===== src/rtl/v_decode_queue_if.sv =====
`default_nettype none
// ============================================================================
//  Module   : v_decode_queue_if
//  Purpose  : Handshake bundle between the scalar issue port, the vector
//             decode queue and the vector dispatch logic.
//  Signals  : instr/instr_valid/instr_ready - producer side (instruction in)
//             dec_bus/dec_valid/dec_ready   - consumer side (control word out)
//  Modports : master - producer/consumer environment, slave - decode queue
//  Revision : 1.0  initial release
// ============================================================================
interface v_decode_queue_if;
    logic [31:0] instr;
    logic        instr_valid;
    logic        instr_ready;
    logic [50:0] dec_bus;
    logic        dec_valid;
    logic        dec_ready;

    modport master (
        output instr, instr_valid, dec_ready,
        input  instr_ready, dec_bus, dec_valid
    );

    modport slave (
        input  instr, instr_valid, dec_ready,
        output instr_ready, dec_bus, dec_valid
    );
endinterface
`default_nettype wire


===== src/rtl/v_decode_queue.sv =====
`default_nettype none
// ============================================================================
//  Module   : v_decode_queue
//  Purpose  : RVV 1.0 decode stage with a DEPTH-entry control-word FIFO.
//             Instructions are decoded at enqueue; vset* instructions block
//             further issue until the downstream vconfig write commits.
//  Ports    : clk, rst        - clock, synchronous active-high reset
//             flush           - empties the queue and clears the vconfig wait
//             vcfg_done       - one-cycle pulse, vconfig write committed
//             bus (slave)     - instr/valid/ready in, dec_bus/valid/ready out
//             count           - current occupancy
//  Options  : V_DEC_BYPASS_EN - same-cycle pass-through when the queue is
//             empty, not waiting and both sides handshake
//  Revision : 1.0  initial release
// ============================================================================
module v_decode_queue #(
    parameter int DEPTH = 4,
    parameter int CNT_W = $clog2(DEPTH) + 1
) (
    input  logic             clk,
    input  logic             rst,
    input  logic             flush,
    input  logic             vcfg_done,
    v_decode_queue_if.slave  bus,
    output logic [CNT_W-1:0] count
);

    localparam int               c_ptr_w   = $clog2(DEPTH);
    localparam logic [CNT_W-1:0] c_depth   = CNT_W'(DEPTH);
    localparam logic [CNT_W-1:0] c_cnt_one = 1;
    localparam logic [c_ptr_w-1:0] c_ptr_one = 1;

    localparam logic [6:0] c_opc_v     = 7'b1010111;
    localparam logic [6:0] c_opc_load  = 7'b0000111;
    localparam logic [6:0] c_opc_store = 7'b0100111;
    localparam logic [2:0] c_f3_opivv  = 3'b000;
    localparam logic [2:0] c_f3_opmvv  = 3'b010;
    localparam logic [2:0] c_f3_opivi  = 3'b011;
    localparam logic [2:0] c_f3_opivx  = 3'b100;
    localparam logic [2:0] c_f3_opmvx  = 3'b110;
    localparam logic [2:0] c_f3_opcfg  = 3'b111;

    typedef enum logic [0:0] {
        ST_RUN      = 1'b0,
        ST_WAIT_CFG = 1'b1
    } state_t;

    state_t                r_state, w_state_nxt;
    logic [50:0]           r_mem [DEPTH];
    logic [c_ptr_w-1:0]    r_wr_ptr, r_rd_ptr;
    logic [CNT_W-1:0]      r_count;

    // ---------------------------------------------------------------- decode
    logic [6:0] w_opc;
    logic [2:0] w_funct3;
    logic [5:0] w_funct6;
    logic [1:0] w_mop;
    assign w_opc    = bus.instr[6:0];
    assign w_funct3 = bus.instr[14:12];
    assign w_funct6 = bus.instr[31:26];
    assign w_mop    = bus.instr[27:26];

    logic       w_illegal, w_is_cfg, w_mul, w_vst, w_store, w_strided;
    logic [3:0] w_alu, w_lsu;
    logic [2:0] w_red, w_sldu;
    logic [1:0] w_sel_a, w_sel_b, w_sel_dest, w_wcode;

    always_comb begin
        w_illegal  = 1'b0;
        w_is_cfg   = 1'b0;
        w_mul      = 1'b0;
        w_vst      = 1'b0;
        w_alu      = 4'd0;
        w_lsu      = 4'd0;
        w_red      = 3'd0;
        w_sldu     = 3'd0;
        w_sel_a    = 2'd0;
        w_sel_b    = 2'd0;
        w_sel_dest = 2'd0;
        w_wcode    = 2'd0;
        w_store    = (w_opc == c_opc_store);
        w_strided  = (w_mop == 2'b10);
        case (w_opc)
            c_opc_v: begin
                case (w_funct3)
                    c_f3_opivv, c_f3_opivx, c_f3_opivi: begin
                        case (w_funct6)
                            6'b000000: w_alu = 4'd1;
                            6'b000010: w_alu = 4'd2;
                            6'b001001: w_alu = 4'd3;
                            6'b001010: w_alu = 4'd4;
                            6'b001011: w_alu = 4'd5;
                            6'b100101: w_alu = 4'd6;
                            6'b101000: w_alu = 4'd7;
                            6'b101001: w_alu = 4'd8;
                            6'b000101: w_alu = 4'd9;
                            6'b000111: w_alu = 4'd10;
                            6'b001110: if (w_funct3 != c_f3_opivv) w_sldu = 3'd1;
                            6'b001111: if (w_funct3 != c_f3_opivv) w_sldu = 3'd2;
                            6'b010111: if (w_funct3 == c_f3_opivx) w_sldu = 3'd5;
                            default: ;
                        endcase
                        w_illegal  = (w_alu == 4'd0) && (w_sldu == 3'd0);
                        w_sel_a    = (w_funct3 == c_f3_opivv) ? 2'd1 :
                                     (w_funct3 == c_f3_opivi) ? 2'd3 : 2'd2;
                        w_sel_b    = 2'd1;
                        w_sel_dest = 2'd1;
                    end
                    c_f3_opmvv: begin
                        w_mul = (w_funct6 == 6'b100101);
                        if (w_funct6 == 6'b000000) w_red = 3'd1;
                        if (w_funct6 == 6'b000111) w_red = 3'd2;
                        w_illegal  = !w_mul && (w_red == 3'd0);
                        w_sel_a    = 2'd1;
                        w_sel_b    = 2'd1;
                        w_sel_dest = 2'd1;
                    end
                    c_f3_opmvx: begin
                        w_mul = (w_funct6 == 6'b100101);
                        if (w_funct6 == 6'b001110) w_sldu = 3'd3;
                        if (w_funct6 == 6'b001111) w_sldu = 3'd4;
                        w_illegal  = !w_mul && (w_sldu == 3'd0);
                        w_sel_a    = 2'd2;
                        w_sel_b    = 2'd1;
                        w_sel_dest = 2'd1;
                    end
                    c_f3_opcfg: begin
                        w_is_cfg   = 1'b1;
                        w_sel_a    = 2'd2;
                        w_sel_b    = 2'd3;
                        w_sel_dest = 2'd2;
                    end
                    default: w_illegal = 1'b1;
                endcase
            end
            c_opc_load, c_opc_store: begin
                // width field occupies funct3's position for memory ops
                case (w_funct3)
                    3'b000:  w_wcode = 2'd0;
                    3'b101:  w_wcode = 2'd1;
                    3'b110:  w_wcode = 2'd2;
                    default: w_illegal = 1'b1;
                endcase
                if (w_mop != 2'b00 && !w_strided) w_illegal = 1'b1;
                w_lsu      = (w_store ? 4'd7 : 4'd1) + (w_strided ? 4'd3 : 4'd0)
                           + {2'b00, w_wcode};
                w_vst      = w_store;
                w_sel_a    = 2'd2;
                w_sel_b    = (w_store || w_strided) ? 2'd2 : 2'd0;
                w_sel_dest = 2'd1;
            end
            default: w_illegal = 1'b1;
        endcase
        // Register fields stay populated so the trap handler can report them.
        if (w_illegal) begin
            w_is_cfg   = 1'b0;
            w_mul      = 1'b0;
            w_vst      = 1'b0;
            w_alu      = 4'd0;
            w_lsu      = 4'd0;
            w_red      = 3'd0;
            w_sldu     = 3'd0;
            w_sel_a    = 2'd0;
            w_sel_b    = 2'd0;
            w_sel_dest = 2'd0;
        end
    end

    logic [50:0] w_dec;
    assign w_dec = {w_illegal, w_is_cfg, w_alu, w_mul, w_red, w_sldu, w_lsu, w_vst,
                    w_sel_a, w_sel_b, w_sel_dest, bus.instr[11:7], bus.instr[19:15],
                    bus.instr[24:20], bus.instr[30:20], 1'b0};

    // ----------------------------------------------------------- handshakes
    logic        w_ready, w_fifo_valid, w_bypass, w_push, w_pop, w_cfg_issue;
    logic        w_dec_valid;
    logic [50:0] w_dec_bus;

    assign w_ready      = (r_count < c_depth) && !flush;
    assign w_fifo_valid = (r_count != '0) && (r_state == ST_RUN);
`ifdef V_DEC_BYPASS_EN
    assign w_bypass     = (r_count == '0) && (r_state == ST_RUN) && bus.instr_valid
                          && bus.dec_ready && !flush;
`else
    assign w_bypass     = 1'b0;
`endif
    assign w_dec_valid  = w_bypass || w_fifo_valid;
    assign w_dec_bus    = w_bypass ? w_dec : r_mem[r_rd_ptr];
    assign w_push       = bus.instr_valid && w_ready && !w_bypass;
    assign w_pop        = w_fifo_valid && bus.dec_ready;
    assign w_cfg_issue  = w_dec_valid && bus.dec_ready && w_dec_bus[49];

    assign bus.instr_ready = w_ready;
    assign bus.dec_valid   = w_dec_valid;
    assign bus.dec_bus     = w_dec_bus;
    assign count           = r_count;

    // ------------------------------------------------------------------ FSM
    always_comb begin
        w_state_nxt = r_state;
        case (r_state)
            ST_RUN:      if (w_cfg_issue) w_state_nxt = ST_WAIT_CFG;
            ST_WAIT_CFG: if (vcfg_done)   w_state_nxt = ST_RUN;
            default:     w_state_nxt = ST_RUN;
        endcase
        if (flush) w_state_nxt = ST_RUN;
    end

    always_ff @(posedge clk) begin
        if (rst) r_state <= ST_RUN;
        else     r_state <= w_state_nxt;
    end

    // ----------------------------------------------------------------- FIFO
    always_ff @(posedge clk) begin
        if (rst) begin
            r_wr_ptr <= '0;
            r_rd_ptr <= '0;
            r_count  <= '0;
            for (int i = 0; i < DEPTH; i++) r_mem[i] <= '0;
        end else if (flush) begin
            r_wr_ptr <= '0;
            r_rd_ptr <= '0;
            r_count  <= '0;
        end else begin
            if (w_push) begin
                r_mem[r_wr_ptr] <= w_dec;
                r_wr_ptr        <= r_wr_ptr + c_ptr_one;
            end
            if (w_pop) r_rd_ptr <= r_rd_ptr + c_ptr_one;
            case ({w_push, w_pop})
                2'b10:   r_count <= r_count + c_cnt_one;
                2'b01:   r_count <= r_count - c_cnt_one;
                default: ;
            endcase
        end
    end

endmodule
`default_nettype wire


===== src/flat_wrapper.sv =====
// flat-port wrapper written by rule: the top's interface ports become plain ports
module v_decode_queue_flat 
#(
    parameter int DEPTH = 4,
    parameter int CNT_W = $clog2(DEPTH) + 1
)
  (clk, rst, flush, vcfg_done, count, bus_instr, bus_instr_valid, bus_dec_ready, bus_instr_ready, bus_dec_bus, bus_dec_valid);
  v_decode_queue_if bus_i ();
  input  logic clk;
  input  logic rst;
  input  logic flush;
  input  logic vcfg_done;
  output logic [CNT_W-1:0] count;
  input wire logic [$bits(bus_i.instr)-1:0] bus_instr;
  input wire logic [$bits(bus_i.instr_valid)-1:0] bus_instr_valid;
  input wire logic [$bits(bus_i.dec_ready)-1:0] bus_dec_ready;
  output wire logic [$bits(bus_i.instr_ready)-1:0] bus_instr_ready;
  output wire logic [$bits(bus_i.dec_bus)-1:0] bus_dec_bus;
  output wire logic [$bits(bus_i.dec_valid)-1:0] bus_dec_valid;
  assign bus_i.instr = bus_instr;
  assign bus_i.instr_valid = bus_instr_valid;
  assign bus_i.dec_ready = bus_dec_ready;
  assign bus_instr_ready = bus_i.instr_ready;
  assign bus_dec_bus = bus_i.dec_bus;
  assign bus_dec_valid = bus_i.dec_valid;
  v_decode_queue #(.DEPTH(DEPTH), .CNT_W(CNT_W)) u_core (.clk(clk), .rst(rst), .flush(flush), .vcfg_done(vcfg_done), .bus(bus_i), .count(count));
endmodule

===== config.mk =====
export PLATFORM = asap7
export DESIGN_NAME = v_decode_queue_flat
export DESIGN_NICKNAME = d
export VERILOG_FILES = /design/src/rtl/v_decode_queue_if.sv /design/src/rtl/v_decode_queue.sv /design/src/flat_wrapper.sv
export SDC_FILE = /design/constraint.sdc
export NUM_CORES = 1
export LEC_CHECK = 0
export BUFFER_PORTS_ARGS = -buffer_cell BUFx3_ASAP7_75t_R
export CORE_MARGIN = 1
export CORE_UTILIZATION = 54
export CORNER = BC
export DETAILED_ROUTE_END_ITERATION = 16
export PLACE_DENSITY = 0.8
export SYNTH_ARGS = -nofsm -noshare
export SYNTH_HDL_FRONTEND = slang
export SYNTH_SLANG_ARGS = --single-unit

===== constraint.sdc =====
# times in ps, capacitances in fF
create_clock -name clk -period 290 [get_ports clk]
set_input_delay 14.5 -clock clk [delete_from_list [all_inputs] [get_ports clk]]
set_output_delay 14.5 -clock clk [all_outputs]
set_load 2 [all_outputs]

==> flow_metrics.tcl, run 1 <==
set metrics [dict create \
    layout-drive-gt1-share_pct 38.4 \
    clk_latency_ps 63 \
    power-per-cell-area_mw_per_mm2 13900 \
    vias 10400 \
    avgViaCountPerCell 7.53 \
    dpl.hpwl_um 1780 \
    synthAdderAreaFrac_pct 0 \
    cts-htree-levels 4 \
    cts.path.max_buffers 2 \
    wl_m3_um 1420 \
    synthArstFlopShare_pct 0 \
    final_util_pct 62.9 \
    wirelength_um 2830 \
    path_class "reg2out" \
    rr_startpoint "u_core.count[2]" \
    overflow 0 \
    yosys.area_share.simple_pct 18.9 \
    die_y_um 18.0 \
    cts_resized 0 \
    ys_seq_elements 182 \
    cts_setup_buffers 0 \
    io_pins 94 \
    setup_violations 0 \
    wire_per_inst_um 2.05 \
    synth_comb_area_leader "compound AO/OA/AOI/OAI gates" \
    tns_ps 0 \
    vdd_drop_max_uv 5970 \
    grt_max_degree 82 \
    drc_errors 0 \
    max_freq_mhz 3640 \
    reg2regPathDepth 7 \
    avgSynthCellArea_sq_um 0.123 \
    max_cap_violations 0 \
    crit_path_start_kind "flip-flop" \
    synth_cells 1126 \
    initial_core_util_pct 55.3 \
    synth-main-ff-cell "DFFHQNx1" \
    firstDrtPassIters 4 \
    final_nets 1284 \
    cts_hold_buf 95 \
    crit_fanout 56 \
    wl_m2_um 1040 \
    synth-xor-area-share_pct 0.940 \
    num_antenna_cells 0 \
    status "completed" \
    die-area_sq_um 324 \
    num_rows 58 \
    drtAntennaViolNets 0 \
    area_delta_synth_final_pct 13.8 \
    cts_tree "built" \
    crit_required_ps 276 \
    gp_congestion 0.540 \
    yosysTopAreaCell "DFFHQNx1" \
    core_region_area_sq_um 249 \
    io_buffers 91 \
    leakagePower_nw 107 \
    m4_length_um 311 \
    tightest_slew_ps 143 \
    die_w_um 18.0 \
    clock-root-buffer "BUFx4" \
    cp-endpoint "bus_dec_bus[29]" \
    final_max_slew_viol_count 0 \
    clock_sinks 182 \
    r2r_slack_ps 37 \
    rsz0062_at_grt "no" \
    cts_inserted_buffers 17 \
    hp-class "in2reg" \
    final.period_utilization_pct 94.7 \
    arrival_ps 260 \
    period_needed_ps 275 \
    clkTransAtPathRegs_ps 15 \
    finClkSkew_ps 4.37 \
    worstReg2RegEnd "u_core.r_mem[1][12]" \
    yosys_warnings 1 \
    synth.most_common_cell "DFFHQNx1" \
    grt_first_pass_wirelength_um 4520 \
    finalHoldViolCount 0 \
    synth_compound_area_share_pct 30.8 \
    first_global_vias 9391 \
    yosys.area.top_type_share_pct 38.4 \
    yosys-top-cells-count "DFFHQNx1 (182), AO21x1 (138), INVx1 (136), BUFx2 (81), NAND2x1 (78)" \
    synth.distinct_cells 39 \
    synth_seq_area_share_pct 38.4 \
    syn-cell-area_sq_um 138 \
    crit_path_end_kind "output port" \
    ys_top_cells_by_area "DFFHQNx1 (38%), AO21x1 (8.7%), OAI21x1 (6.3%)" \
    grt_usage_pct 10.6 \
    slew-limit-headroom_pct 55.3 \
    drt-initial-drc-count 296 \
]
-- metal layers --
layer	vias to the layer above	part of all wire [%]	track usage, %
M1	4077	-	-
M2	5573	37	25.2
M3	629	50	21.9
M4	73	11	2.14
M5	0	2.2	2.36
M6	0	0	0
M7	-	0	0
-- cells by family (layout without fill, tap and decap cells) --
group                     count (synthesis)  in the layout
AOI/OAI and AO/OA                       401            401
xor gates and xnor gates                  8              8
buffers and inverters                   246            378
DFF                                     182            182
other                                     1              2
and+or+nand+nor                         288            288
-- cell type report --
class	instances	area (sq um)
Clock inverter	9	1.66
Multi-Input combinational cell	697	69.9
Fill cell	1295	92.4
Tie cell	2	0.0875
Tap cell	116	3.38
Timing Repair Buffer	205	17.0
Inverter	141	6.28
Clock buffer	23	5.58
Sequential cell	182	53.1
-- registers in the layout (all words and copies together) (netlist names), named ones only --
signal and cells:
u_core.count 3, u_core.r_mem 172, u_core.r_rd_ptr 2, u_core.r_state 1, u_core.r_wr_ptr 2
-- worst min path at each step --
| stage | start | to | cells after the start |
|---|---|---|---|
| after floorplan | bus_instr[20] | u_core.r_mem[0][11] | 1 |
| after global placement | bus_instr[22] | u_core.r_mem[1][13] | 2 |
| after detailed placement | bus_instr[23] | u_core.r_mem[2][14] | 2 |
| after CTS | bus_instr[13] | u_core.r_mem[3][40] | 4 |
| after global routing | bus_instr[5] | u_core.r_mem[1][32] | 3 |
| final | bus_instr[29] | u_core.r_mem[2][9] | 5 |
-- critical path, cell delays in order (launching register included) --
cell      delay, ps
DFFHQNx3         54
BUFx6f           25
OA211x2          47
AO21x1           17
BUFx3            14
-- per-stage QoR --
step                hold slack [ps]  cells  power [mW]  cell area, sq um  setup WS (ps)
floorplan                      20.1   1127        1.16               138           66.1
global placement               33.5   1248        1.20               143           53.1
detailed placement             33.6   1248        1.20               143           49.7
CTS                           0.503   1375        2.19               157           24.7
global route                   1.21   1375        2.22               157           13.9
finish                         2.67   1375        2.18               157           15.3
-- cells in the final DEF, fill, tap and decap left out, types with 4 or more instances in the layout --
master | synthesis | layout
OA211x2 | 67 | 67
AO32x1 | 6 | 6
AO32x2 | 30 | 30
AO22x2 | 5 | 5
AND3x1 | 34 | 34
OA21x2 | 72 | 72
BUFx3 | 8 | 102
NOR2x1 | 54 | 54
NAND2x1 | 78 | 78
BUFx2 | 81 | 95
AO21x1 | 138 | 138
BUFx6f | 10 | 8
INVx5 | 1 | 5
INVx2 | 4 | 4
INVx1 | 136 | 136
BUFx24 | 0 | 4
OAI21x1 | 74 | 74
OR3x1 | 41 | 41
BUFx10 | 0 | 16
XNOR2x2 | 5 | 5
OR2x2 | 5 | 5
AND2x2 | 41 | 41
DFFHQNx1 | 182 | 181
OR4x1 | 7 | 5
AND5x1 | 6 | 6
AND4x1 | 12 | 12
-- power by group --
part	total, mW	switching (mW)	internal (mW)
sequential	0.972	0.00681	0.965
clock	0.986	0.404	0.582
combinational	0.225	0.113	0.112
total	2.18	0.523	1.66
Note: power is estimated with default switching activity, not from simulation.
==> run 2, diff against run 1 <==
Settings changed: PLACE_DENSITY 0.8 to 0.83.
Clock period 290 ps to 240 ps, I/O delays scaled along.
==> run 2 against run 1 <==
The flow now finishes with violations (negative setup slack). Power is 12% higher. Combinational power is 26% higher. Die area stayed put. Register-to-register slack worse by 15 ps. Sequential share of layout area is 1.0 points lower. Sequential power is 21% higher. Non-clock buffer count is 43 higher. Final cell count is 3.1% higher. Cell area is 3.2% higher.
==> flow_metrics.tcl, run 2 (synthesis results as in run 1) <==
set metrics [dict create \
    die_y_um 18.0 \
    wirelength_um 3030 \
    crit_path_start_kind "flip-flop" \
    finalHoldViolCount 0 \
    core_region_area_sq_um 249 \
    die_w_um 18.0 \
    power.total_mw 2.45 \
    final_util_pct 64.9 \
    path_delay_family "buffers and inverters" \
    cts-htree-levels 4 \
    largest_register_ffs 172 \
    final.period_utilization_pct 103 \
    power-per-cell-area_mw_per_mm2 15100 \
    gp_congestion 0.538 \
    hp-class "in2reg" \
    r2r_slack_ps 22 \
    path_depth 6 \
    violations "negative setup slack" \
    finClkSkew_ps 4.39 \
    crit_required_ps 228 \
    clk_latency_ps 64 \
    clkTransAtPathRegs_ps 15 \
    worstReg2RegEnd "u_core.r_mem[0][5]" \
    max_cap_violations 0 \
    worstHoldStart "bus_instr[15]" \
    cp_num_buf_inv 4 \
    final_common_cell "DFFHQNx1" \
    cp-endpoint "bus_dec_bus[7]" \
    wl_m2_um 1080 \
    num_antenna_cells 0 \
    rr_startpoint "u_core.count[2]" \
    drt-initial-drc-count 288 \
    setup_violations 33 \
    cts_tree "built" \
    cts_inserted_buffers 17 \
    firstDrtPassIters 4 \
    dpl.hpwl_um 1810 \
    avgViaCountPerCell 7.56 \
    crit_fanout 6 \
    max_freq_mhz 4040 \
    cp_slowest_stage_delay_ps 57 \
    io_pins 94 \
    pre_cts_ws_ps 23.1 \
    whs_ps 1.17 \
    initial_core_util_pct 55.3 \
    wl_m3_um 1560 \
    wire_per_inst_um 2.13 \
    leakagePower_nw 118 \
    layout-drive-gt1-share_pct 41.1 \
    reg2regPathDepth 6 \
    tns_ps -125 \
    drtAntennaViolNets 0 \
    clock-root-buffer "BUFx4" \
    period_needed_ps 248 \
    cts.path.max_buffers 2 \
    area_delta_synth_final_pct 17.4 \
    grt_max_degree 82 \
    first_global_vias 9436 \
    cp_slowest_cell "DFFHQNx3" \
    path_class "reg2out" \
    vdd_drop_max_uv 8590 \
    num_rows 58 \
    grt_first_pass_wirelength_um 4590 \
    final_max_slew_viol_count 0 \
    crit_path_end_kind "output port" \
    path_common_cell "BUFx6f" \
    final_nets 1327 \
    slew-limit-headroom_pct 26.0 \
    m4_length_um 334 \
    cp_cell_sequence "BUFx6f -> BUFx6f -> BUFx8 -> OA211x2 -> AO21x1 -> BUFx3" \
    overflow 0 \
    rsz0062_at_grt "yes" \
    tightest_slew_ps 237 \
    status "complete, but fails checks" \
    drc_errors 0 \
    vias 10700 \
    clock_sinks 182 \
    fin_ws_ps -7.53 \
    largest_register "u_core.r_mem" \
    arrival_ps 236 \
    grt_usage_pct 10.8 \
    die-area_sq_um 324 \
    io_buffers 91 \
    final_cell_mix "DFFHQNx1 (181), AO21x1 (136), INVx1 (135)" \
]
## run 2: metal layers
| layer | vias up | track usage [%] | share of wire, % |
|---|---|---|---|
| M1 | 4164 | - | - |
| M2 | 5761 | 24.8 | 36 |
| M3 | 715 | 23.0 | 51 |
| M4 | 72 | 2.22 | 11 |
| M5 | 2 | 2.09 | 1.7 |
| M6 | 0 | 0 | 0 |
| M7 | - | 0 | 0 |
## run 2: timing repair
| action | 4_1_cts | 5_1_grt |
|---|---|---|
| hold buffers | 103 | 2 |
| setup buffers | 3 | 4 |
| setup endpoints to repair | 49 | 49 |
| pin swaps | 14 | 8 |
| gates resized for setup | 16 | 11 |
| endpoints found under the hold margin | 119 | 2 |
| gates cloned | 3 | 6 |
## run 2: per-stage QoR
step	area, sq um	cells
final	162	1418
after global routing	162	1418
after CTS	160	1407
after detailed placement	145	1266
after global placement	145	1266
after floorplan	138	1127
## run 2: worst reg2reg max path, delay by kind of cell, from the launching register on
family	cells	stage delay, ps
AOI/OAI and AO/OA	1	35
and+or+nand+nor	2	75
buffers and inverters	3	58
DFF	1	45
## run 2: final cells by class
class                      count  area (sq um)
fill                        1247          87.5
multi-input combinational    697          70.2
tap                          116          3.38
sequential                   182          53.1
clock buffer                  24          4.58
tie                            2        0.0875
clock inverter                 8         0.714
timing repair buffer         248          23.6
inverter                     141          6.30
## run 2: worst min path at each step
stage	to	slack, ps	cells past startpoint
final	u_core.r_mem[1][16]	1	5
after detailed placement	u_core.r_mem[0][19]	31	2
after global routing	u_core.r_mem[1][16]	0.1	5
after floorplan	u_core.r_mem[0][11]	18	1
after global placement	u_core.r_mem[0][5]	31	2
after CTS	u_core.r_mem[0][25]	0.3	5
## run 2: power by group
| group | internal (mW) | total [mW] | switching, mW | leakage [nW] |
|---|---|---|---|---|
| registers | 1.17 | 1.18 | 0.00803 | 30.0 |
| logic | 0.143 | 0.283 | 0.139 | 83.4 |
| clock network | 0.543 | 0.994 | 0.451 | 4.82 |
==> run 3, diff against run 2 <==
Settings changed: CORE_ASPECT_RATIO set to 1.5.
==> run 3 against run 2 <==
The flow still finishes with violations (negative setup slack). Clock skew shrank 0.51 ps. Final cell count rose by 2.0%. Sequential share of layout area shrank 0.27 points. First-iteration DRC count increased by 1.4%. Largest power group unchanged. Register-to-register slack got worse by 7 ps. Sequential cell count is the same. Non-clock buffer count up 1. Power grew 6.1%. Clock-buffer cell count increased by 3. Sequential power about the same. Critical endpoint is now bus_dec_bus[2].
==> flow_metrics.tcl, run 3 (synthesis results as in run 1) <==
set metrics [dict create \
    r2r_slack_ps 15 \
    arrival_ps 234 \
    final.period_utilization_pct 102 \
    cts-htree-levels 4 \
    slew-limit-headroom_pct 56.7 \
    die_w_um 15.1 \
    tightest_slew_ps 139 \
    final_cell_mix "DFFHQNx1 (181), AO21x1 (137), INVx1 (135)" \
    final_max_slew_viol_count 0 \
    drtAntennaViolNets 0 \
    io_pins 94 \
    crit_fanout 8 \
    gp_congestion 0.553 \
    rr_startpoint "u_core.count[2]" \
    status "complete, but fails checks" \
    m4_length_um 343 \
    wl_m2_um 1000 \
    reg2regPathDepth 6 \
    clock_sinks 182 \
    period_needed_ps 246 \
    first_global_vias 9828 \
    violations "negative setup slack" \
    clock-root-buffer "BUFx4" \
    drc_errors 0 \
    placed_cells 1299 \
    avgViaCountPerCell 7.38 \
    top_layer_used "M5" \
    setup_violations 27 \
    cts_inserted_buffers 17 \
    crit_required_ps 228 \
    fin_ws_ps -5.96 \
    clkTransAtPathRegs_ps 16 \
    grt_first_pass_wirelength_um 4650 \
    largest_register_ffs 172 \
    io_buffers 91 \
    wire_per_inst_um 2.08 \
    finalHoldViolCount 0 \
    grt_usage_pct 11.0 \
    grt_max_degree 82 \
    stdcell_count 1447 \
    min_path_cells 5 \
    max_freq_mhz 4070 \
    crit_path_start_kind "flip-flop" \
    largest_register "u_core.r_mem" \
    clk_latency_ps 63 \
    worstReg2RegEnd "u_core.r_mem[0][9]" \
    path_class "reg2out" \
    crit_path_end_kind "output port" \
    nFillCells 1273 \
    pre_cts_ws_ps 24.9 \
    num_antenna_cells 0 \
    holdPathEnd "u_core.r_mem[1][12]" \
    wl_m3_um 1590 \
    dpl.hpwl_um 1850 \
    rsz0062_at_grt "yes" \
    whs_ps 1.27 \
    finClkSkew_ps 3.89 \
    die-area_sq_um 325 \
    cts_tree "built" \
    layout-drive-gt1-share_pct 40.8 \
    firstDrtPassIters 4 \
    num_rows 72 \
    core_region_area_sq_um 253 \
    initial_core_util_pct 54.6 \
    worstHoldStart "bus_instr[21]" \
    overflow 0 \
    area_delta_synth_final_pct 18.3 \
    leakagePower_nw 118 \
    max_cap_violations 0 \
    die_y_um 21.6 \
    final_common_cell "DFFHQNx1" \
    cts.path.max_buffers 2 \
    power-per-cell-area_mw_per_mm2 15900 \
    hp-class "in2reg" \
    vdd_drop_max_uv 7260 \
    final_nets 1328 \
    final_util_pct 64.6 \
    tns_ps -84.3 \
    vias 10700 \
    drt-initial-drc-count 292 \
    wirelength_um 3010 \
]
-- run 3: how the worst max path moves through the flow --
| stage | startpoint | endpoint | slack, ps |
|---|---|---|---|
| after floorplan | u_core.count[2] | u_core.r_mem[1][11] | 16 |
| after CTS | flip-flop | bus_dec_bus[23] | -4 |
| after global placement | bus_instr[31] | u_core.r_mem[0][30] | 28 |
| after global routing | flip-flop | bus_dec_bus[2] | -13 |
| final | flip-flop | bus_dec_bus[2] | -6 |
| after detailed placement | bus_instr[31] | u_core.r_mem[0][30] | 25 |
-- run 3: layout make-up --
cell class	instances	area, sq um	share of cell area [%]
multi-input cells	697	70.0	42.9
repair buffers	249	23.3	14.3
inverters	141	6.30	3.86
tie cells	2	0.0875	0.0536
flip-flops and latches	182	53.1	32.5
clock buffers	27	5.85	3.58
clock inverters	5	0.467	0.286
well taps	144	4.20	2.57
-- run 3: stage by stage --
stage / total power [mW] / cell area, sq um
floorplan: 1.40 / 138
detailed placement: 1.46 / 146
finish: 2.60 / 163
global route: 2.65 / 163
CTS: 2.60 / 161
global placement: 1.46 / 146
-- run 3: repair_timing --
item / in CTS / in global routing
gates resized for setup: 22 / 22
pin swaps: 1 / 2
gates cloned: 4 / 5
hold buffers: 100 / 3
hold endpoints to repair: 119 / 4
endpoints found under the setup margin: 45 / 49
setup buffers: 2 / 3
-- run 3: worst max-delay path, cell delays in order, from the launching register on --
cell      delay [ps]
DFFHQNx3          52
BUFx6f            19
BUFx12f           15
BUFx12f           15
NAND2x2            5
OA211x2           25
AO21x1            19
BUFx3             16
-- run 3: per-layer routing --
| metal | track usage (%) | up-vias |
|---|---|---|
| M1 | - | 4166 |
| M2 | 23.4 | 5708 |
| M3 | 24.6 | 726 |
| M4 | 2.52 | 74 |
| M5 | 2.56 | 0 |
| M6 | 0 | 0 |
| M7 | 0 | - |
-- run 3: report_power, final --
part | leakage (nW) | internal (mW) | switching, mW
combinational | 82.3 | 0.144 | 0.138
clock | 5.97 | 0.697 | 0.448
sequential | 30.0 | 1.17 | 0.00789
